**src/rtl/ofmap_packer_pkg.sv**
```systemverilog
// Shared constants, FSM encoding and byte-count helper for the ofmap write-back packer.
package ofmap_packer_pkg;

  localparam int WORD_W    = 64;
  localparam int BUF_W     = 128;
  localparam int FILL_W    = 5;
  localparam int MAX_BYTES = 8;

  typedef enum logic [1:0] {
    RUN   = 2'd0,
    FLUSH = 2'd1,
    DONE  = 2'd2
  } state_t;

  // A beat never carries more than one word of payload; larger counts saturate.
  function automatic logic [3:0] clamp_bytes(input logic [3:0] raw);
    logic [3:0] res;
    if (raw > 4'd8) begin
      res = 4'd8;
    end else begin
      res = raw;
    end
    return res;
  endfunction

endpackage

```
**src/rtl/ofmap_byte_insert.sv**
```systemverilog
// Merges the first n bytes of a beat into the packing buffer at byte offset f.
module ofmap_byte_insert
  import ofmap_packer_pkg::*;
(
  input  logic [BUF_W-1:0]  buf_in,
  input  logic [FILL_W-1:0] offset,
  input  logic [WORD_W-1:0] data,
  input  logic [3:0]        nbytes,
  output logic [BUF_W-1:0]  buf_out
);

  logic [WORD_W-1:0] byte_mask;
  logic [BUF_W-1:0]  wide_mask;
  logic [BUF_W-1:0]  wide_data;
  logic [7:0]        shamt;

  // One 0xFF lane per valid byte; lanes at or above nbytes stay clear.
  always_comb begin
    byte_mask = '0;
    for (int k = 0; k < MAX_BYTES; k++) begin
      if (4'(k) < nbytes) begin
        byte_mask[8*k +: 8] = 8'hFF;
      end else begin
        byte_mask[8*k +: 8] = 8'h00;
      end
    end
  end

  assign shamt     = {offset, 3'b000};
  assign wide_mask = {64'd0, byte_mask} << shamt;
  assign wide_data = {64'd0, data & byte_mask} << shamt;
  assign buf_out   = (buf_in & ~wide_mask) | wide_data;

endmodule

```
**src/rtl/ofmap_packer.sv**
```systemverilog
// Packs 0..8-byte ofmap segments LSB-first into 64-bit DRAM words, flushing a
// zero-padded residue word at end of layer and pulsing done afterwards.
module ofmap_packer
  import ofmap_packer_pkg::*;
#(
  parameter int ADDR_W = 11
) (
  input  logic              clk,
  input  logic              rst,
  input  logic              clear,
  input  logic              inValid,
  input  logic [63:0]       inData,
  input  logic [3:0]        inBytes,
  input  logic              inLast,
  output logic              inReady,
  output logic              outValid,
  output logic [63:0]       outData,
  output logic [ADDR_W-1:0] outAddr,
  input  logic              outReady,
  output logic              done
);

  state_t             state;
  logic [BUF_W-1:0]   buffer;
  logic [FILL_W-1:0]  fill;
  logic [ADDR_W-1:0]  addr;

  logic               in_fire;
  logic               out_fire;
  logic [3:0]         n;
  logic [BUF_W-1:0]   shifted;
  logic [BUF_W-1:0]   merged;
  logic [BUF_W-1:0]   buffer_nxt;
  logic [FILL_W-1:0]  fill_post;
  logic [FILL_W-1:0]  fill_nxt;

  assign inReady  = (state == RUN) && (fill <= 5'd8);
  assign outValid = (fill >= 5'd8) || ((state == FLUSH) && (fill != 5'd0));
  assign outData  = buffer[WORD_W-1:0];
  assign outAddr  = addr;

  // The outgoing word is retired before the incoming beat lands, so a
  // simultaneous accept inserts at fill-8 and nothing overlaps.
  always_comb begin
    in_fire  = inValid && inReady;
    out_fire = outValid && outReady;
    n        = clamp_bytes(inBytes);
    if (out_fire) begin
      shifted = buffer >> WORD_W;
      if (fill > 5'd8) begin
        fill_post = fill - 5'd8;
      end else begin
        fill_post = 5'd0;
      end
    end else begin
      shifted   = buffer;
      fill_post = fill;
    end
    if (in_fire) begin
      buffer_nxt = merged;
      fill_nxt   = fill_post + {1'b0, n};
    end else begin
      buffer_nxt = shifted;
      fill_nxt   = fill_post;
    end
  end

  ofmap_byte_insert u_insert (
    .buf_in  (shifted),
    .offset  (fill_post),
    .data    (inData),
    .nbytes  (n),
    .buf_out (merged)
  );

  // Datapath registers, word index and the RUN/FLUSH/DONE sequencer.
  always_ff @(posedge clk) begin
    if (rst || clear) begin
      state  <= RUN;
      buffer <= '0;
      fill   <= '0;
      addr   <= '0;
      done   <= 1'b0;
    end else begin
      buffer <= buffer_nxt;
      fill   <= fill_nxt;
      done   <= 1'b0;
      if (out_fire) begin
        addr <= addr + {{(ADDR_W-1){1'b0}}, 1'b1};
      end
      case (state)
        RUN: begin
          if (in_fire && inLast) begin
            state <= FLUSH;
          end
        end
        FLUSH: begin
          if (fill_nxt == 5'd0) begin
            state <= DONE;
            done  <= 1'b1;
          end
        end
        DONE: begin
          state <= RUN;
          addr  <= '0;
        end
        default: begin
          state <= RUN;
        end
      endcase
    end
  end

endmodule

```
**config.mk**
```make
export PLATFORM = asap7
export DESIGN_NAME = ofmap_packer
export DESIGN_NICKNAME = d
export VERILOG_FILES = /design/src/rtl/ofmap_packer_pkg.sv /design/src/rtl/ofmap_byte_insert.sv /design/src/rtl/ofmap_packer.sv
export SDC_FILE = /design/constraint.sdc
export NUM_CORES = 1
export LEC_CHECK = 0
export ABC_AREA = 1
export BUFFER_PORTS_ARGS = -buffer_cell BUFx4_ASAP7_75t_R
export CAP_MARGIN = 20
export CORE_ASPECT_RATIO = 1.2
export CORE_MARGIN = 0.5
export CORE_UTILIZATION = 59
export CORNER = WC
export CTS_CLUSTER_DIAMETER = 50
export CTS_CLUSTER_SIZE = 8
export DETAILED_ROUTE_END_ITERATION = 16
export PLACE_DENSITY_LB_ADDON = 0.05
export SLEW_MARGIN = 0
export SYNTH_ARGS = -nofsm -noshare
export SYNTH_HDL_FRONTEND = slang
export SYNTH_SLANG_ARGS = --single-unit
```
**constraint.sdc**
```tcl
# times in ps, capacitances in fF
create_clock -name clk -period 1220 [get_ports clk]
set_clock_uncertainty 5 [all_clocks]
set_input_delay 0 -clock clk [delete_from_list [all_inputs] [get_ports clk]]
set_output_delay 0 -clock clk [all_outputs]
set_load 1 [all_outputs]
```
== After elaboration in Yosys (flattened, before gate mapping) ==
Index checks and enable logic that the tools add are counted.

* Logic and storage cells: 62
* Memory bits (read-only): 0
* Bits in writable memories: 0
* Latch bits: 0
* Memories kept: 0
* Register bits: 147
* Output and inout bits: 78
* Input bits: 74

* Mux-type cells: 18
* Magnitude comparators: 12
* Multiply operators: 0
* Div/mod/pow operators: 0
* Equal/unequal tests: 4
* Bitwise gates (word level): 5
* Add/sub/neg operators: 3
* Shifts and indexed selects: 2
* Reductions and logical operators: 13

{| class="wikitable"
|+ Operator list
! kind !! number
|-
| $mux W128 || 2
|-
| $shl A64 B8 Y128 || 2
|-
| $and A128 B128 Y128 || 1
|-
| $not A128 Y128 || 1
|-
| $or A128 B128 Y128 || 1
|-
| $and A64 B64 Y64 || 1
|-
| $mux W8 || 8
|-
| $lt A3 B4 Y1 const A || 4
|-
| $mux W5 || 3
|-
| $add A11 B1 Y11 const B || 1
|-
| $lt A1 B4 Y1 const A || 2
|-
| $lt A2 B4 Y1 const A || 2
|-
| $add A5 B4 Y5 || 1
|-
| $ge A5 B4 Y1 const B || 1
|-
| $gt A5 B4 Y1 const B || 1
|-
| $le A5 B4 Y1 const B || 1
|-
| $logic_and A1 B1 Y1 || 5
|-
| $logic_not A5 Y1 || 1
|-
| $reduce_bool A5 Y1 || 1
|-
| $sub A5 B4 Y5 const B || 1
|-
| $gt A4 B4 Y1 const B || 1
|-
| $mux W2 || 2
|-
| $mux W4 || 1
|-
| $ne A2 B1 Y1 const B || 2
|-
| 9 further kinds || 11
|}

== Longest topological paths before layout ==
Gate-level depths: netlist (run 1).

* Depth in word-level cells: 10
* Depth in mapped cells: 16
* Depth with buffers taken out: 13

== Hierarchy ==
From an unflattened synthesis (run 1), not the netlist that was laid out.

* Cells, all modules: 2,003
* Area total of the unflattened synthesis: 213.757 µm²

{| class="wikitable"
|+ Modules (own cells, without submodules)
! module !! cells each !! area each (µm²) !! sequential area each (µm²) !! times used
|-
| ofmap_packer || 1,002 || 114.628 || 42.865 || 1
|-
| ofmap_byte_insert || 1,001 || 99.129 || 0.000 || 1
|}

== Least setup slack after synthesis (run 1) ==
Ideal clock, no wire load.

* Kind: register -> register
* Start: register fill[2]
* End: register state[0]
* Library setup time: 29.9 ps
* Required time: 1,185.1 ps
* Clock period less this slack: 736.4 ps
* Path slack: 483.6 ps
* Stages on the path, launching flop included: 16
* Path buffers: 3
* Arrival: 701.5 ps
* Cell sequence: DFFHQNx1 -> INVx1 -> OAI21x1 -> NOR3x2 -> NOR2x1 -> BUFx2 -> BUFx3 -> BUFx3 -> FAx1 -> XOR2x2 -> NOR2x1 -> XOR2x2 -> NOR2x1 -> NAND3x1 -> OAI21x1 -> AOI21x1

* Cells in the longest elaborated chain, start to end: 10
* Elaborated cells on any way between the ends: 19
* Classes of those cells: add/sub: 2; order compare: 3; eq/ne: 2; mux: 3; reduce/logical: 9

{| class="wikitable"
|+ RTL lines
! item !! RTL line !! RTL
|-
| from (decl) || ofmap_packer.sv:25 || <nowiki>logic [FILL_W-1:0] fill;</nowiki>
|-
| from (signal assigned) || ofmap_packer.sv:86 || <nowiki>fill <= fill_nxt;</nowiki>
|-
| parallel branches: the longest is 9 deep, another holds $sub A5 B4 Y5 || n/a ||
|-
| $reduce_and A2 Y1 (no source line) (*) || n/a ||
|-
| to (signal assigned) || ofmap_packer.sv:99 || <nowiki>state <= DONE;</nowiki>
|-
| to (signal assigned) || ofmap_packer.sv:104 || <nowiki>state <= RUN;</nowiki>
|-
| to (signal assigned) || ofmap_packer.sv:108 || <nowiki>state <= RUN;</nowiki>
|-
| to (decl) || ofmap_packer.sv:23 || <nowiki>state_t state;</nowiki>
|}

Mark *: on every way between the ends.
A chain may end at the register's enable or synchronous reset.

== Worst setup path after layout (run 1) ==
* Start: register fill[0]
* End: register buffer[75]

* Cells in the longest elaborated chain, start to end: 10
* Elaborated cells on any way between the ends: 19
* Classes of those cells: add/sub: 1; order compare: 3; shift: 2; mux: 4; bitwise: 3; reduce/logical: 6

{| class="wikitable"
|+ RTL lines
! item !! RTL line !! RTL
|-
| parallel branches: the longest is 9 deep, another holds $sub A5 B4 Y5 || n/a ||
|-
| $mux W128 (*) || ofmap_packer.sv:59 || <nowiki>if (in_fire) begin</nowiki>
|-
| to (signal assigned) || ofmap_packer.sv:85 || <nowiki>buffer <= buffer_nxt;</nowiki>
|-
| to (decl) || ofmap_packer.sv:24 || <nowiki>logic [BUF_W-1:0] buffer;</nowiki>
|}

Marked as above.

==> impl_results.md, run 1 <==
* Run status: finished clean
* Critical path required time at 1314 ps
* Hold-fix buffers at CTS at 67
* Routed WL per cell at 2.55 um
* Max-slew violation count at 0
* Post-CTS Setup Bufs at 0
* Overall routing resource usage at 0.170
* CTS tree: done
* Syn. warnings at 1
* CP Launch Type: flip-flop
* Leading area contributor after synthesis: DFFHQNx1
* Tot Pwr at ~0.33 mW
* Root Driver: BUFx4
* Routed Antenna Nets at 0
* Inserted Diodes at 0
* Die footprint at between 300 and 400 um^2
* Clk sink count at between 100 and 150
* Final #Nets at 1917
* Cell Area, Synth at just under 200 um^2
* Post-Route WL at 5100 um
* Cell leakage power at 2820 nW
* CP endpoint kind: flip-flop
* Worst Tran Pin Value at 286 ps
* Setup TNS at 0 ps
* Inst Count DP at 1900
* Largest net degree at the start of global routing at 70
* Critical path arrival at between 1000 and 1500 ps
* Adder-cell share of the synthesized area at 0.00106
* Commonest non-fill, non-tap cell in the layout: NOR2x1
* Fin crit period at 1001 ps
* Simple-Gate Fraction of Synth Area at 0.321
* Ys flop type: DFFHQNx1
* Area of the multi-input gates at 130 um^2
* DP Wirelength at 3910 um
* Die H at 20.8 um
* Worst-path clk slew at 27 ps
* Post-route insts no fill at 2001
* Largest family of logic cells by synthesized area: compound AO/OA/AOI/OAI gates
* Area Overhead vs Synth at 10.1%
* Number of max-cap violations at 0
* Width of the die at around 18 um
* Core area at ~320 um^2
* Vias per Instance at 7.82
* DRT Pass-1 Iters at 4
* Peak Freq at 0.999 GHz
* CP Class: reg2reg
* Post-synthesis async set-or-reset flop share at 0
* Hold_ws at 4.80 ps
* RSZ-0062 raised after global routing: false
* Post-synthesis compound-gate area fraction at 0.348
* Final hold violations at 0
* Final setup fails at 0
* Rows at 73
* CTS H-tree lvls at 4
* IO buf count at 151
* Most frequent cells in the layout: 247 x NOR2x1, 230 x AOI21x1, 189 x OAI21x1, 152 x BUFx4, 147 x DFFHQNx1
* Initial Utilization at 0.596
* Post-layout util at 0.656
* Max_slew headroom at 0.106
* Clock Latency Late Sink at 131 ps
* Critical Path Fanout Max at 46
* Sequential fraction of the synthesis area at 0.222
* Routability cong. at slightly below 0.7
* Fin crit share at 0.821
* Synth top area share at 0.222
* Netlist cell types at 34
* Iteration-0 DRC Markers at 295
* IO Pins at 152
* Vias in the first global route at 13800
* Syn_area_per_cell at 0.109 um^2
* Largest cells by area after synthesis: DFFHQNx1 22%, AOI21x1 14%, OAI21x1 11%
* Layout cell share with drive strength beyond 1 at 0.251
* Power density cells at 1540 nW/um^2
* GRT overflow at 0
* Remaining DRCs at 0
* XOR/XNOR Fraction of Synth Area at 0.00333
* FF+latch count, synth at 147
* Peak supply drop at 1.21 mV
* Hold WC Path Type: in2reg
* Total clock buffers created by CTS at 17
* Post_cts resized at 0
* Via Count at roughly 16000
* Post-Syn Instances at 1764
* Syn Nets at 1839
* Fill cells at 1894
* Clock buffer depth at 2
* FF/Latch Area at 42.9 um^2
* First-pass GRT wire length at 7630 um
[stage by stage]
step,cell area [um^2],setup slack [ps]
global route,212,199
CTS,212,244
detailed placement,201,254
floorplan,193,484
global placement,201,278
finish,212,219
[layer usage]
metal  up-vias  GRT usage  routed length (um)
M1        5943          -                   -
M2        8396      0.406                1790
M3        1163      0.344                2520
M4         155     0.0438                 647
M5           0     0.0354                 134
M6           0          0                   0
M7           -          0                   0
[final cells by class]
class / instances / area share
tap: 146 / 0.0201
inverter: 142 / 0.0308
timing repair buffer: 241 / 0.105
clock buffer: 24 / 0.0247
multi-input combinational: 1293 / 0.612
clock inverter: 8 / 0.00604
sequential: 147 / 0.202
[cell usage after synthesis, types with 5 or more instances]
master    count
AOI21x1     230
NOR2x1      247
OAI21x1     189
AND2x2      114
AO221x1       8
AO21x1      118
INVx1       131
OA21x2       41
OAI22x1       6
DFFHQNx1    147
OR3x1        46
BUFx3         7
NOR2x2        6
BUFx2       167
AND3x1       97
NOR3x1        9
NAND2x2       5
INVx2         9
NAND2x1     145
OA22x2        6
[logic make-up after synthesis]
kind of cell,after synthesis
and+or+nand+nor,685
AOI/OAI and AO/OA,603
buffers and inverters,324
DFF,147
xor gates and xnor gates,4
adders and majority gates,1
[worst max-delay path: stages, from the launching register on]
cell	delay, ps
DFFHQNx1	135
NAND3x1	37
AOI21x1	46
NOR2x2	89
INVx5	112
AOI21x1	38
BUFx2	82
NAND2x2	92
NOR2x1	65
INVx2	57
NOR2x1	38
AOI21x1	76
OAI21x1	34
AOI21x1	24
[flip-flops by register name, indices dropped and copies added (netlist names)]
name / flops
state: 2
outAddr: 11
done: 1
fill: 5
buffer: 128
[path summary, 6_finish.rpt]
path | startpoint | endpoint | slack, ps | depth (start not counted)
max reg2reg | fill[0] | buffer[75] | 219 | 13
min | inBytes[0] | fill[0] | 5 | 7
max | fill[0] | buffer[75] | 219 | 13
min reg2reg | outAddr[0] | outAddr[0] | 94 | 2
[power by group]
part | total [mW] | internal (mW) | switching (mW)
Clock | 0.124 | 0.0743 | 0.0497
Combinational | 0.0844 | 0.0315 | 0.0506
Sequential | 0.118 | 0.116 | 0.00128
Note: power is estimated with default switching activity, not from simulation.
==> inputs of run 2 (changes only) <==
- CORE_UTILIZATION: 59 -> 55
- clock period: 1220 -> 910 ps (I/O delays scaled with it)
==> run 2 against run 1 <==
Compared with the run above:
- flip-flop and latch count did not move
- critical path depth shrank 2
- clock power increased by 17%
- via count fell by 0.42%
- largest cell class unchanged
- highest routed layer unchanged
==> impl_results.md, run 2 (synthesized netlist as in run 1, its figures left out) <==
* Run status: finished clean
* Max reg flops at 128 (unchanged)
* Final #Nets at 1934 (+0.89%)
* Tot Pwr at 0.416 mW (+27%)
* CTS tree: done
* Routability cong. at 0.659 (-4.0%)
* Die footprint at 389 um^2 (+6.9%)
* CP bufs+invs at 2 (-1)
* Number of max-cap violations at 0 (unchanged)
* Critical path arrival at 921 ps (-175 ps)
* CP endpoint kind: flip-flop
* Peak supply drop at 0.948 mV (-22%)
* Area Overhead vs Synth at 10.2%
* Most frequent cells in the layout: 247 x NOR2x1, 230 x AOI21x1, 189 x OAI21x1, 152 x BUFx4, 147 x DFFHQNx1
* Post_cts resized at 0 (unchanged)
* Cell leakage power at 2840 nW (+0.48%)
* Vias in the first global route at 13800 (-0.0073%)
* Routed Antenna Nets at 0 (unchanged)
* Initial Utilization at 0.560 (-0.0362)
* Setup TNS at 0 ps (unchanged)
* CP peak stage delay at 129 ps (-5 ps)
* Rows at 75 (+2.7%)
* Post-Route WL at 5230 um (+2.6%)
* Vias per Instance at 7.71 (-1.4%)
* Max-slew violation count at 0 (unchanged)
* CP Launch Type: flip-flop
* DRT Pass-1 Iters at 6 (+2)
* DP Wirelength at 4070 um (+4.0%)
* Power density cells at 1950 nW/um^2 (+27%)
* Fin crit period at 813 ps (-189 ps)
* Clock buffer depth at 2 (unchanged)
* GRT overflow at 0 (unchanged)
* CTS H-tree lvls at 4 (unchanged)
* Inserted Diodes at 0 (unchanged)
* Critical path required time at 1018 ps (-296 ps)
* Hold WC Path Type: in2reg
* Layout cell share with drive strength beyond 1 at 0.258 (+0.00640)
* Setup WS pre-CTS at 124 ps (-130 ps)
* First-pass GRT wire length at 7760 um (+1.7%)
* Core area at 344 um^2 (+6.5%)
* Overall routing resource usage at 0.164 (-0.00641)
* Clk sink count at 147 (unchanged)
* Largest net degree at the start of global routing at 60 (-14%)
* Final hold violations at 0 (unchanged)
* Final worst-path setup slack at 97.4 ps (-121 ps)
* Post-route insts no fill at 2021 (+1.0%)
* Remaining DRCs at 0 (unchanged)
* RSZ-0062 raised after global routing: false
* Reg with most FFs: buffer
* Family with the most delay on the worst path: simple AND/OR/NAND/NOR gates
* Routed WL per cell at 2.59 um (+1.6%)
* Clock Latency Late Sink at 132 ps (+2 ps)
* Inst Count DP at 1913 (+0.68%)
* Slowest stage cell, crit path: DFFHQNx1
* Commonest non-fill, non-tap cell in the layout: NOR2x1
* IO Pins at 152 (unchanged)
* Post-CTS Setup Bufs at 0 (unchanged)
* CP Class: reg2reg
* Peak Freq at 1.23 GHz (+23%)
* Fin crit share at 0.893 (+0.0722)
* Die H at 21.5 um (+3.4%)
* IO buf count at 151 (unchanged)
* Critical Path Fanout Max at 17 (-63%)
* Final setup fails at 0 (unchanged)
* Via Count at 15600 (-0.42%)
* Worst-path clk slew at 24 ps (-3 ps)
* Width of the die at 18.1 um (+3.4%)
* Worst Tran Pin Value at 285 ps (-1.10 ps)
* Iteration-0 DRC Markers at 314 (+6.4%)
* Hold-fix buffers at CTS at 72 (+7.5%)
* CP cell instances: NAND2x1, OAI21x1, NOR3x2, NOR2x2, NAND2x2, INVx1, AO22x1, OAI21x1, NAND2x1, AOI21x1, BUFx2
* Total clock buffers created by CTS at 17 (unchanged)
* Root Driver: BUFx4
* Max_slew headroom at 0.110 (+0.00344)
==> run 2: changes by cell type in the layout (fill, tap and decap cells not counted), sizes merged <==
cell	before	now
CKINVDC	2	1
BUF	265	280
INV	148	150
==> run 2: layout make-up <==
cell class                 instances  area (um^2)
clock buffer                      22         4.32
clock inverter                     9         1.02
fill                            1994          132
inverter                         142         6.53
multi-input combinational       1293          130
sequential                       147         42.9
tap                              150         4.37
timing repair buffer             258         23.7
==> run 2: worst paths after layout <==
kind	to	depth (start not counted)	slack [ps]	start
setup / recovery	buffer[71]	11	97	fill[0]
hold / removal	buffer[100]	6	6	inData[60]
setup reg to reg	buffer[71]	11	97	fill[0]
hold reg to reg	buffer[7]	2	93	buffer[7]
==> run 2: worst reg2reg max path, stage delays in order, from the launching register on <==
cell and delay [ps]:
DFFHQNx1 129, NAND2x1 56, OAI21x1 34, NOR3x2 55, NOR2x2 86, NAND2x2 111, INVx1 86, AO22x1 62
OAI21x1 77, NAND2x1 37, AOI21x1 23, BUFx2 36
==> run 2: metrics by stage <==
step / utilization / instance area (um^2) / hold WS [ps]
floorplan: - / 193 / 9.90
global placement: 0.586 / 202 / 50.4
detailed placement: 0.586 / 202 / 50.3
CTS: 0.616 / 212 / 0.0304
global route: 0.617 / 213 / 0.337
finish: 0.617 / 213 / 5.77
==> run 2: report_power, final <==
group	internal (mW)	switching [mW]	leakage, nW
sequential	0.156	0.00170	374
clock	0.0812	0.0635	102
combinational	0.0426	0.0680	2360
==> run 2: metal layers <==
metal	track usage	routed length [um]	vias to the layer above
M7	0	0	-
M1	-	-	5975
M4	0.0482	619	133
M5	0.0456	186	0
M3	0.318	2490	1065
M2	0.392	1930	8419
M6	0	0	0
==> inputs of run 3 (changes only) <==
- REMOVE_ABC_BUFFERS: unset -> 1
==> run 3 against run 2 <==
Compared with the run above:
- count of clock-buffer cells in the layout rose by 3
- core utilization rose by 0.16 points
- register-to-register slack is essentially flat
- global-route usage about the same
- combinational power hardly changed
- critical path depth grew 2
- first-iteration DRC count decreased by 21%
- via count is 1.6% higher
- wire length about the same
- highest routed layer unchanged
==> impl_results.md, run 3 (synthesized netlist as in run 1, its figures left out) <==
* Run status: finished clean
* Layout cell share with drive strength beyond 1 at 0.258 (unchanged)
* Via Count at 15800 (+1.6%)
* Max reg flops at 128 (unchanged)
* CP endpoint kind: flip-flop
* Vias per Instance at 7.84 (+1.6%)
* Total clock buffers created by CTS at 17 (unchanged)
* Die H at 21.5 um (unchanged)
* Routed Antenna Nets at 0 (unchanged)
* Routed WL per cell at 2.58 um (about the same)
* Number of max-cap violations at 0 (unchanged)
* Setup WS pre-CTS at 142 ps (+18.1 ps)
* Most frequent cells in the layout: 247 x NOR2x1, 230 x AOI21x1, 189 x OAI21x1, 152 x BUFx4, 147 x DFFHQNx1
* Post-CTS Setup Bufs at 0 (unchanged)
* Final hold violations at 0 (unchanged)
* Clock power share at 0.371 (+0.023)
* Iteration-0 DRC Markers at 249 (-21%)
* Clock Latency Late Sink at 133 ps (about the same)
* Routability cong. at 0.630 (-4.4%)
* Final setup fails at 0 (unchanged)
* CP startpoint: fill[0]
* Busiest layer in global routing: M2
* Critical path arrival at 918 ps (-2 ps)
* Max_slew headroom at 0.109 (-0.00101)
* Inserted Diodes at 0 (unchanged)
* Root Driver: BUFx4
* Critical Path Fanout Max at 34 (+17)
* DRT Pass-1 Iters at 4 (-2)
* Rows at 75 (unchanged)
* Worst Tran Pin Value at 285 ps (+0.324 ps)
* Grt M3 use at 0.343 (+0.0252)
* Largest net degree at the start of global routing at 65 (+8.3%)
* Fill cells at 2015 (+1.1%)
* GRT overflow at 0 (unchanged)
* Peak supply drop at 1.20 mV (+27%)
* Hold WC Path Type: in2reg
* Reg with most FFs: buffer
* CP Class: reg2reg
* Core area at 344 um^2 (unchanged)
* Cell leakage power at 2840 nW (+0.23%)
* Remaining DRCs at 0 (unchanged)
* Power density cells at 2020 nW/um^2 (+3.2%)
* First-pass GRT wire length at 7780 um (+0.28%)
* M4 Resource Use GR at 0.0405 (-0.00771)
* Max-slew violation count at 0 (unchanged)
* Fin crit period at 814 ps (+0.988 ps)
* Peak Freq at 1.23 GHz (-0.12%)
* Initial Utilization at 0.560 (unchanged)
* Combinational share of power at 0.262 (-0.010)
* Tot Pwr at 0.430 mW (+3.5%)
* CTS H-tree lvls at 4 (unchanged)
* Reg-to-reg startpoint: fill[0]
* Vias in the first global route at 14000 (+1.8%)
* Final worst-path setup slack at 96.4 ps (-0.988 ps)
* Clk sink count at 147 (unchanged)
* Post-Route WL at 5220 um (about the same)
* Overall routing resource usage at 0.164 (-0.000367)
* Seq pwr share at 0.367 (-0.013)
* Critical path required time at 1015 ps (-3 ps)
* Die footprint at 389 um^2 (unchanged)
* RSZ-0062 raised after global routing: false
* IO Pins at 152 (unchanged)
* Width of the die at 18.1 um (unchanged)
* Clock buffer depth at 2 (unchanged)
* Net Sw Frac at 0.311 (-0.00980)
* Fin crit share at 0.894 (+0.00109)
* Hold path startpoint: inData[57]
* Final #Nets at 1933 (-0.052%)
* Commonest non-fill, non-tap cell in the layout: NOR2x1
* CTS tree: done
* IO buf count at 151 (unchanged)
* M2 Track Usage GR at 0.374 (-0.0179)
* DP Wirelength at 3930 um (-3.3%)
* CP Launch Type: flip-flop
* Pint at 0.294 mW (+5.0%)
* P_sw at 0.134 mW (+0.34%)
* Area Overhead vs Synth at 10.5%
* Worst-path clk slew at 24 ps (about the same)
-- run 3: worst paths after layout --
| kind | cells after the start | slack [ps] | to |
|---|---|---|---|
| setup / recovery | 13 | 96 | buffer[87] |
| hold / removal | 7 | 4 | buffer[97] |
| setup reg to reg | 13 | 96 | buffer[87] |
| hold reg to reg | 2 | 94 | buffer[6] |
-- run 3: metal layers --
layer / vias to the layer above / routed length (um)
M1: 5974 / -
M2: 8581 / 1860
M3: 1129 / 2630
M4: 151 / 593
M5: 0 / 138
M6: 0 / 0
M7: - / 0
-- run 3: worst max-delay path: stages, from the launching register on --
cell      delay [ps]
DFFHQNx1         135
NAND2x1           39
OAI21x1           38
NOR3x2            54
NOR2x2            65
INVx4             77
NAND2x2           87
INVx2             47
NAND2x1           34
OAI21x1           22
OAI21x1           74
OAI21x1           32
AOI21x1           22
BUFx2             34
-- run 3: power by group through the flow --
stage / sequential [mW] / combinational, mW / clock (mW)
6_report: 0.158 / 0.113 / 0.159
3_3_place_gp: 0.163 / 0.108 / 0
5_1_grt: 0.158 / 0.117 / 0.166
2_1_floorplan: 0.163 / 0.0835 / 0
3_5_place_dp: 0.163 / 0.108 / 0
4_1_cts: 0.158 / 0.111 / 0.161
-- run 3: what timing repair did --
action                    4_1_cts  5_1_grt
hold buffers                   67        8
gates resized for setup         0        0
hold endpoints to repair       75       11
-- run 3: final cells by class --
type / instances / area [um^2] / area share
multi-input cells: 1293 / 130 / 0.609
flip-flops and latches: 147 / 42.9 / 0.201
repair buffers: 257 / 23.6 / 0.111
inverters: 142 / 6.55 / 0.0307
clock buffers: 25 / 5.12 / 0.0240
well taps: 150 / 4.37 / 0.0205
clock inverters: 7 / 0.846 / 0.00397
-- run 3: per-stage QoR --
| step | setup TNS, ps | util | instance area (um^2) | hold slack, ps | cells |
|---|---|---|---|---|---|
| 6_report | 0 | 0.619 | 213 | 3.63 | 2021 |
| 5_1_grt | 0 | 0.619 | 213 | 0.741 | 2021 |
| 4_1_cts | 0 | 0.617 | 213 | 0.376 | 2013 |
| 3_5_place_dp | 0 | 0.586 | 202 | 50.9 | 1914 |
| 3_3_place_gp | 0 | 0.586 | 202 | 50.8 | 1914 |
| 2_1_floorplan | -79354 | - | 179 | 9.90 | 1582 |
